`src/rtl/xrv_pkg.sv`:
```
// Shared types and constants for the RV32M issue/control block.
// Holds the funct3 decode, the control FSM states and the fixed divide results.
package xrv_pkg;

  typedef enum logic [2:0] {
    OP_MUL    = 3'd0,
    OP_MULH   = 3'd1,
    OP_MULHSU = 3'd2,
    OP_MULHU  = 3'd3,
    OP_DIV    = 3'd4,
    OP_DIVU   = 3'd5,
    OP_REM    = 3'd6,
    OP_REMU   = 3'd7
  } muldiv_op_e;

  typedef enum logic [2:0] {
    ST_IDLE     = 3'd0,
    ST_MUL_WAIT = 3'd1,
    ST_DIV_WAIT = 3'd2,
    ST_DRAIN    = 3'd3,
    ST_RESP     = 3'd4
  } muldiv_state_e;

  localparam logic [31:0] DIV0_Q  = 32'hFFFF_FFFF;
  localparam logic [31:0] INT_MIN = 32'h8000_0000;

endpackage

```
`src/rtl/xrv_div_special.sv`:
```
// Combinational detection of divide cases resolved without the divider engine:
// divide-by-zero and signed INT_MIN / -1 overflow, with their architectural results.
module xrv_div_special
  import xrv_pkg::*;
#(
  parameter int XLEN = 32
) (
  input  logic [XLEN-1:0] i_rs1,
  input  logic [XLEN-1:0] i_rs2,
  input  logic [2:0]      i_funct3,
  output logic            o_is_special,
  output logic [XLEN-1:0] o_special_result
);

  muldiv_op_e w_op;
  logic       w_div0;
  logic       w_ovf;

  assign w_op   = muldiv_op_e'(i_funct3);
  assign w_div0 = (i_rs2 == '0);
  assign w_ovf  = (i_rs1 == XLEN'(INT_MIN)) && (i_rs2 == {XLEN{1'b1}});

  always_comb begin
    o_is_special     = 1'b0;
    o_special_result = '0;
    unique case (w_op)
      OP_DIV: begin
        o_is_special     = w_div0 | w_ovf;
        o_special_result = w_div0 ? XLEN'(DIV0_Q) : XLEN'(INT_MIN);
      end
      OP_DIVU: begin
        o_is_special     = w_div0;
        o_special_result = XLEN'(DIV0_Q);
      end
      OP_REM: begin
        // overflow remainder is zero, which is already the default result
        o_is_special     = w_div0 | w_ovf;
        o_special_result = w_div0 ? i_rs1 : '0;
      end
      OP_REMU: begin
        o_is_special     = w_div0;
        o_special_result = i_rs1;
      end
      default: begin
        o_is_special     = 1'b0;
        o_special_result = '0;
      end
    endcase
  end

endmodule

```
`src/rtl/xrv_muldiv_ctrl.sv`:
```
// Issue stage for RV32M ops: captures operands, pulses the mult/div engine, resolves
// divide special cases locally and holds the result until writeback takes it.
module xrv_muldiv_ctrl
  import xrv_pkg::*;
#(
  parameter int XLEN        = 32,
  parameter int WDOG_CYCLES = 63
) (
  input  logic            clk,
  input  logic            rstb,
  input  logic            i_ex_valid,
  output logic            o_ex_ready,
  input  logic [2:0]      i_ex_funct3,
  input  logic [XLEN-1:0] i_ex_rs1,
  input  logic [XLEN-1:0] i_ex_rs2,
  input  logic [4:0]      i_ex_rd,
  input  logic            i_flush,
  output logic [XLEN-1:0] o_mul_a,
  output logic [XLEN-1:0] o_mul_b,
  output logic [2:0]      o_mul_type,
  output logic            o_mul_valid,
  input  logic [XLEN-1:0] i_mul_result,
  input  logic            i_mul_result_valid,
  output logic [XLEN-1:0] o_div_dividend,
  output logic [XLEN-1:0] o_div_divisor,
  output logic            o_div_is_sign,
  output logic            o_div_optype,
  output logic            o_div_valid,
  input  logic [XLEN-1:0] i_div_result,
  input  logic            i_div_result_valid,
  output logic            o_wb_valid,
  input  logic            i_wb_ready,
  output logic [4:0]      o_wb_rd,
  output logic [XLEN-1:0] o_wb_data,
  output logic            o_busy,
  output logic            o_wdog_err
);

  muldiv_state_e   r_state;
  muldiv_state_e   w_state_nxt;
  logic [5:0]      r_wdog;
  logic [XLEN-1:0] r_rs1;
  logic [XLEN-1:0] r_rs2;
  logic [4:0]      r_rd;
  logic            r_is_div;
  logic [2:0]      r_mul_type;
  logic            r_div_is_sign;
  logic            r_div_optype;
  logic            r_mul_valid;
  logic            r_div_valid;
  logic [XLEN-1:0] r_wb_data;
  logic            r_wdog_err;

  logic            w_accept;
  logic            w_is_mul;
  logic            w_special;
  logic [XLEN-1:0] w_special_res;
  logic            w_res_vld;
  logic [XLEN-1:0] w_res_dat;
  logic            w_wdog_exp;
  logic            w_wdog_clr;
  logic            w_set_err;
  logic            w_ld_res;
  logic            w_ld_zero;

  xrv_div_special #(
    .XLEN (XLEN)
  ) u_div_special (
    .i_rs1            (i_ex_rs1),
    .i_rs2            (i_ex_rs2),
    .i_funct3         (i_ex_funct3),
    .o_is_special     (w_special),
    .o_special_result (w_special_res)
  );

  assign o_ex_ready = (r_state == ST_IDLE) & ~i_flush;
  assign w_accept   = i_ex_valid & o_ex_ready;
  assign w_is_mul   = ~i_ex_funct3[2];

  // Only the engine that was started for the op in flight can complete it.
  assign w_res_vld  = r_is_div ? i_div_result_valid : i_mul_result_valid;
  assign w_res_dat  = r_is_div ? i_div_result : i_mul_result;
  assign w_wdog_exp = (r_wdog == 6'(WDOG_CYCLES));

  always_comb begin
    w_state_nxt = r_state;
    w_wdog_clr  = 1'b0;
    w_set_err   = 1'b0;
    w_ld_res    = 1'b0;
    w_ld_zero   = 1'b0;
    unique case (r_state)
      ST_IDLE: begin
        if (w_accept) begin
          w_wdog_clr = 1'b1;
          if (w_is_mul)       w_state_nxt = ST_MUL_WAIT;
          else if (w_special) w_state_nxt = ST_RESP;
          else                w_state_nxt = ST_DIV_WAIT;
        end
      end
      ST_MUL_WAIT, ST_DIV_WAIT: begin
        // A result landing with the flush is already the discarded one; no drain needed.
        if (w_res_vld) begin
          w_state_nxt = i_flush ? ST_IDLE : ST_RESP;
          w_ld_res    = ~i_flush;
        end else if (i_flush) begin
          w_state_nxt = ST_DRAIN;
          w_wdog_clr  = 1'b1;
        end else if (w_wdog_exp) begin
          w_state_nxt = ST_RESP;
          w_set_err   = 1'b1;
          w_ld_zero   = 1'b1;
        end
      end
      ST_DRAIN: begin
        if (w_res_vld) begin
          w_state_nxt = ST_IDLE;
        end else if (w_wdog_exp) begin
          w_state_nxt = ST_IDLE;
          w_set_err   = 1'b1;
        end
      end
      ST_RESP: begin
        if (i_wb_ready | i_flush) w_state_nxt = ST_IDLE;
      end
      default: w_state_nxt = ST_IDLE;
    endcase
  end

  always_ff @(posedge clk or negedge rstb) begin
    if (!rstb) begin
      r_state <= ST_IDLE;
      r_wdog  <= '0;
    end else begin
      r_state <= w_state_nxt;
      if (w_wdog_clr)
        r_wdog <= '0;
      else if (r_state == ST_MUL_WAIT || r_state == ST_DIV_WAIT || r_state == ST_DRAIN)
        r_wdog <= r_wdog + 6'd1;
    end
  end

  always_ff @(posedge clk or negedge rstb) begin
    if (!rstb) begin
      r_rs1         <= '0;
      r_rs2         <= '0;
      r_rd          <= '0;
      r_is_div      <= 1'b0;
      r_mul_type    <= '0;
      r_div_is_sign <= 1'b0;
      r_div_optype  <= 1'b0;
      r_mul_valid   <= 1'b0;
      r_div_valid   <= 1'b0;
      r_wb_data     <= '0;
      r_wdog_err    <= 1'b0;
    end else begin
      r_mul_valid <= w_accept & w_is_mul;
      r_div_valid <= w_accept & ~w_is_mul & ~w_special;
      if (w_accept) begin
        r_rs1         <= i_ex_rs1;
        r_rs2         <= i_ex_rs2;
        r_rd          <= i_ex_rd;
        r_is_div      <= ~w_is_mul;
        r_mul_type    <= {1'b0, i_ex_funct3[1:0]};
        r_div_is_sign <= ~i_ex_funct3[0];
        r_div_optype  <= i_ex_funct3[1];
        // Preloaded with the shortcut value; engine ops overwrite it on completion.
        r_wb_data     <= w_special_res;
      end else if (w_ld_res) begin
        r_wb_data <= w_res_dat;
      end else if (w_ld_zero) begin
        r_wb_data <= '0;
      end
      if (w_set_err) r_wdog_err <= 1'b1;
    end
  end

  assign o_mul_a        = r_rs1;
  assign o_mul_b        = r_rs2;
  assign o_mul_type     = r_mul_type;
  assign o_mul_valid    = r_mul_valid;
  assign o_div_dividend = r_rs1;
  assign o_div_divisor  = r_rs2;
  assign o_div_is_sign  = r_div_is_sign;
  assign o_div_optype   = r_div_optype;
  assign o_div_valid    = r_div_valid;
  assign o_wb_valid     = (r_state == ST_RESP);
  assign o_wb_rd        = r_rd;
  assign o_wb_data      = r_wb_data;
  assign o_busy         = (r_state != ST_IDLE);
  assign o_wdog_err     = r_wdog_err;

endmodule

```
`config.mk`:
```
export PLATFORM = asap7
export DESIGN_NAME = xrv_muldiv_ctrl
export DESIGN_NICKNAME = d
export VERILOG_FILES = /design/src/rtl/xrv_pkg.sv /design/src/rtl/xrv_div_special.sv /design/src/rtl/xrv_muldiv_ctrl.sv
export SDC_FILE = /design/constraint.sdc
export NUM_CORES = 1
export LEC_CHECK = 0
export BUFFER_PORTS_ARGS = -buffer_cell BUFx2_ASAP7_75t_R
export CAP_MARGIN = 0
export CORE_MARGIN = 1.5
export CORE_UTILIZATION = 54
export CORNER = TC
export CTS_CLUSTER_DIAMETER = 50
export DETAILED_ROUTE_END_ITERATION = 12
export PLACE_DENSITY = 0.95
export RECOVER_POWER = 100
export SLEW_MARGIN = 20
export SYNTH_ARGS = -nofsm -noshare
export SYNTH_HDL_FRONTEND = slang
export SYNTH_SLANG_ARGS = --single-unit
```
`constraint.sdc`:
```
# times in ps, capacitances in fF
create_clock -name clk -period 660 [get_ports clk]
set_input_delay 33 -clock clk [delete_from_list [all_inputs] [get_ports clk]]
set_output_delay 33 -clock clk [all_outputs]
set_load 1 [all_outputs]
```
==> results.json <==
{
  "critical_path_buf_inv_count": 1,
  "dr.pass1.iters": 6,
  "htree_levels": 4,
  "slew_headroom_pct": 2.23,
  "crit_slowest_cell": "AOI21x1",
  "grt_setup_unrepaired": "no",
  "setup_viol": 0,
  "min-delay-start": "i_ex_rd[2]",
  "m4_usage_pct": 4.73,
  "drv_cap": 0,
  "via_per_inst": 6.92,
  "status": "finished, final reports clean",
  "worst_pin_slew_ps": 313,
  "period_share_pct": 78.0,
  "max_freq_mhz": 1940,
  "synthTopCellsByArea": "DFFASRHQNx1 (47%), AND2x2 (9.9%), AO21x1 (9.8%), BUFx2 (7.0%), INVx1 (5.6%)",
  "setup_ws_ps": 145,
  "cts_tree": "built",
  "r2r-start": "r_state[2]$_DFFE_PN0P_",
  "synthDominantCellAreaShare_pct": 46.6,
  "path_cells": "AND5x1 -> BUFx2 -> AOI21x1 -> NAND2x1 -> OA21x2",
  "synthCells": 718,
  "cts.clk_slew.worst_paths_ps": 14,
  "insertedDiodeCount": 0,
  "cp_max_fo": 74,
  "hold_depth": 4,
  "layout-drive-gt1-share_pct": 54.9,
  "synth.avg_cell_area_um2": 0.133,
  "power_density_mw_per_mm2": 9120,
  "slew_violations": 0,
  "area_growth_pct": 38.3,
  "die_w_um": 16.3,
  "cp_data_arrival_time_ps": 576,
  "finalSetupTns_ps": 0,
  "num_rows": 48,
  "routed-via-count": 8924,
  "dp_hpwl_um": 2130,
  "gr-usage-m2_pct": 26.9,
  "fill_cells": 710,
  "synth_common_cells": "INVx1 (122), DFFASRHQNx1 (117), AND2x2 (108), AO21x1 (107), BUFx2 (91)",
  "grt_max_degree": 80,
  "die_h_um": 16.3,
  "seq_area_frac_synth_pct": 46.6,
  "place_congestion": 0.568,
  "r2r-end": "o_wb_data[31]$_DFFE_PN0P_",
  "cts_buffers": 17,
  "cts_setup_buffers": 0,
  "cp-end-kind": "flip-flop",
  "max_stage_delay_ps": 138,
  "reg2reg_setup_slack_ps": 145,
  "ioPinCount": 319,
  "irDropWorstVdd_mv": 2.59,
  "clock_latency_ps": 83,
  "critical_path_class": "flip-flop to flip-flop",
  "layout.nets": 1324,
  "postRouteAntennaNets": 0,
  "gr-total-overflow": 0,
  "ys_warn_count": 1,
  "yosysTopAreaCell": "DFFASRHQNx1",
  "pre_cts_ws_ps": 213,
  "first_global_vias": 8184,
  "worstPathRequired_ps": 721,
  "ys_ff_latch": 117,
  "hold_viol": 0,
  "hold_path.class": "input port to flip-flop",
  "power_w": 0.00120,
  "die-area_um2": 265,
  "start_util_pct": 55.5,
  "synth_cell_types": 38,
  "drtIter0Drc": 230,
  "io_buffers": 317,
  "routed_wl_um": 3030,
  "cts_root_buf": "BUFx4",
  "final_area_um2": 132,
  "drt-m2-wl_um": 853,
  "synth.most_common_cell": "INVx1",
  "skew_ps": 4.81,
  "cts_num_sinks": 117,
  "hold_path_end": "o_wb_rd[2]$_DFFE_PN0P_",
  "ys.flop_type": "DFFASRHQNx1",
  "clock_path_buffers": 2,
  "synth.cell_area_um2": 95.2,
  "reg2reg_depth": 5,
  "drc": 0,
  "wl_per_cell_um": 2.35,
  "cp_top_family": "compound AO/OA/AOI/OAI gates",
  "p_leak_nw": 99.5,
  "wl_m4_um": 454,
  "placed_area_um2": 118,
  "final_util_pct": 76.8,
  "dr_wl_m3_um": 1500,
  "grt_pass1_wl_um": 4450,
  "synthArstFlopShare_pct": 100,
  "m3_usage_pct": 28.0,
  "track_usage_pct": 13.4,
  "core_area_um2": 171,
  "grt_busiest_layer": "M3",
  "cp-start-kind": "flip-flop",
  "period_needed_ps": 515
}
repair_timing:
action	in CTS	in global routing
endpoints found under the hold margin	162	1
hold buffers	109	1
gates resized for setup	0	0
cells by family after synthesis:
group	Yosys count	synth area share, %
flip-flops	117	46.6
AO/OA/AOI/OAI	188	20.8
buffers and inverters	226	14.3
AND/OR/NAND/NOR	183	17.9
XOR/XNOR	2	0.337
other	2	0.0919
layout make-up:
type	instances	area [um^2]	area share (%)
multi-input cells	373	37.1	28.2
inverters	122	5.34	4.05
repair buffers	432	31.5	23.9
clock buffers	28	5.09	3.87
clock inverters	4	0.321	0.244
well taps	96	2.80	2.13
flip-flops and latches	117	44.4	33.7
tie cells	118	5.16	3.92
tightest hold or removal path, delay by kind of cell:
kind / cells / cell delay, ps
AOI/OAI and AO/OA: 1 / 18
and+or+nand+nor: 1 / 19
buffers and inverters: 2 / 32
metrics by stage:
| stage | std cells | hold WS [ps] |
|---|---|---|
| floorplan | 834 | 11.8 |
| global placement | 1148 | 55.1 |
| detailed placement | 1148 | 56.2 |
| CTS | 1289 | 0.889 |
| global route | 1290 | 0.164 |
| finish | 1290 | 4.77 |
power breakdown:
part	internal (W)	switching [W]	leakage, nW
logic	0.000296	0.000290	72.2
clock network	0.000158	0.0000878	7.81
registers	0.000328	0.0000409	19.5
total	0.000782	0.000418	99.5
how the worst max path moves through the flow:
| stage | startpoint | slack (ps) | endpoint | depth (start not counted) |
|---|---|---|---|---|
| 2_1_floorplan | r_state[1]$_DFFE_PN0P_ | 379 | o_wb_data[1]$_DFFE_PN0P_ | 6 |
| 3_3_place_gp | r_state[2]$_DFFE_PN0P_ | 224 | o_wb_data[31]$_DFFE_PN0P_ | 5 |
| 3_5_place_dp | r_state[2]$_DFFE_PN0P_ | 213 | o_wb_data[31]$_DFFE_PN0P_ | 5 |
| 4_1_cts | r_state[2]$_DFFE_PN0P_ | 209 | o_wb_data[31]$_DFFE_PN0P_ | 5 |
| 5_1_grt | r_state[2]$_DFFE_PN0P_ | 125 | o_wb_data[31]$_DFFE_PN0P_ | 5 |
| 6_report | r_state[2]$_DFFE_PN0P_ | 145 | o_wb_data[31]$_DFFE_PN0P_ | 5 |
state kept, by name, summed over array words and instances (netlist names):
signal and cells:
o_div_dividend 32, o_div_divisor 32, o_div_is_sign 1, o_div_optype 1
o_div_valid 1, o_mul_type 1, o_mul_valid 1, o_wb_data 32
o_wb_rd 5, o_wdog_err 1, r_is_div 1, r_state 3
r_wdog 6
metal layers:
layer  share of wire [%]  vias up
M7                     0        -
M1                     -     3087
M3                    49     1005
M4                    15      218
M2                    28     4614
M6                     0        0
M5                   7.5        0
cell usage in the layout, fill, tap and decap left out, types with 2 or more instances in the layout:
cell / count
AND2x2: 108
AND3x1: 5
AND4x1: 9
AND4x2: 2
AND5x1: 4
AO21x1: 108
AO221x1: 2
AO221x2: 30
AOI21x1: 2
AOI22x1: 2
BUFx10: 23
BUFx2: 435
DFFASRHQNx1: 117
INVx1: 122
INVx3: 2
INVx4: 2
NAND2x1: 6
NOR2x1: 22
OA21x2: 37
OAI21x1: 3
OR2x2: 2
OR3x1: 4
OR4x1: 11
OR4x2: 6
TIEHIx1: 117
Power figures use the tool's default switching activity.
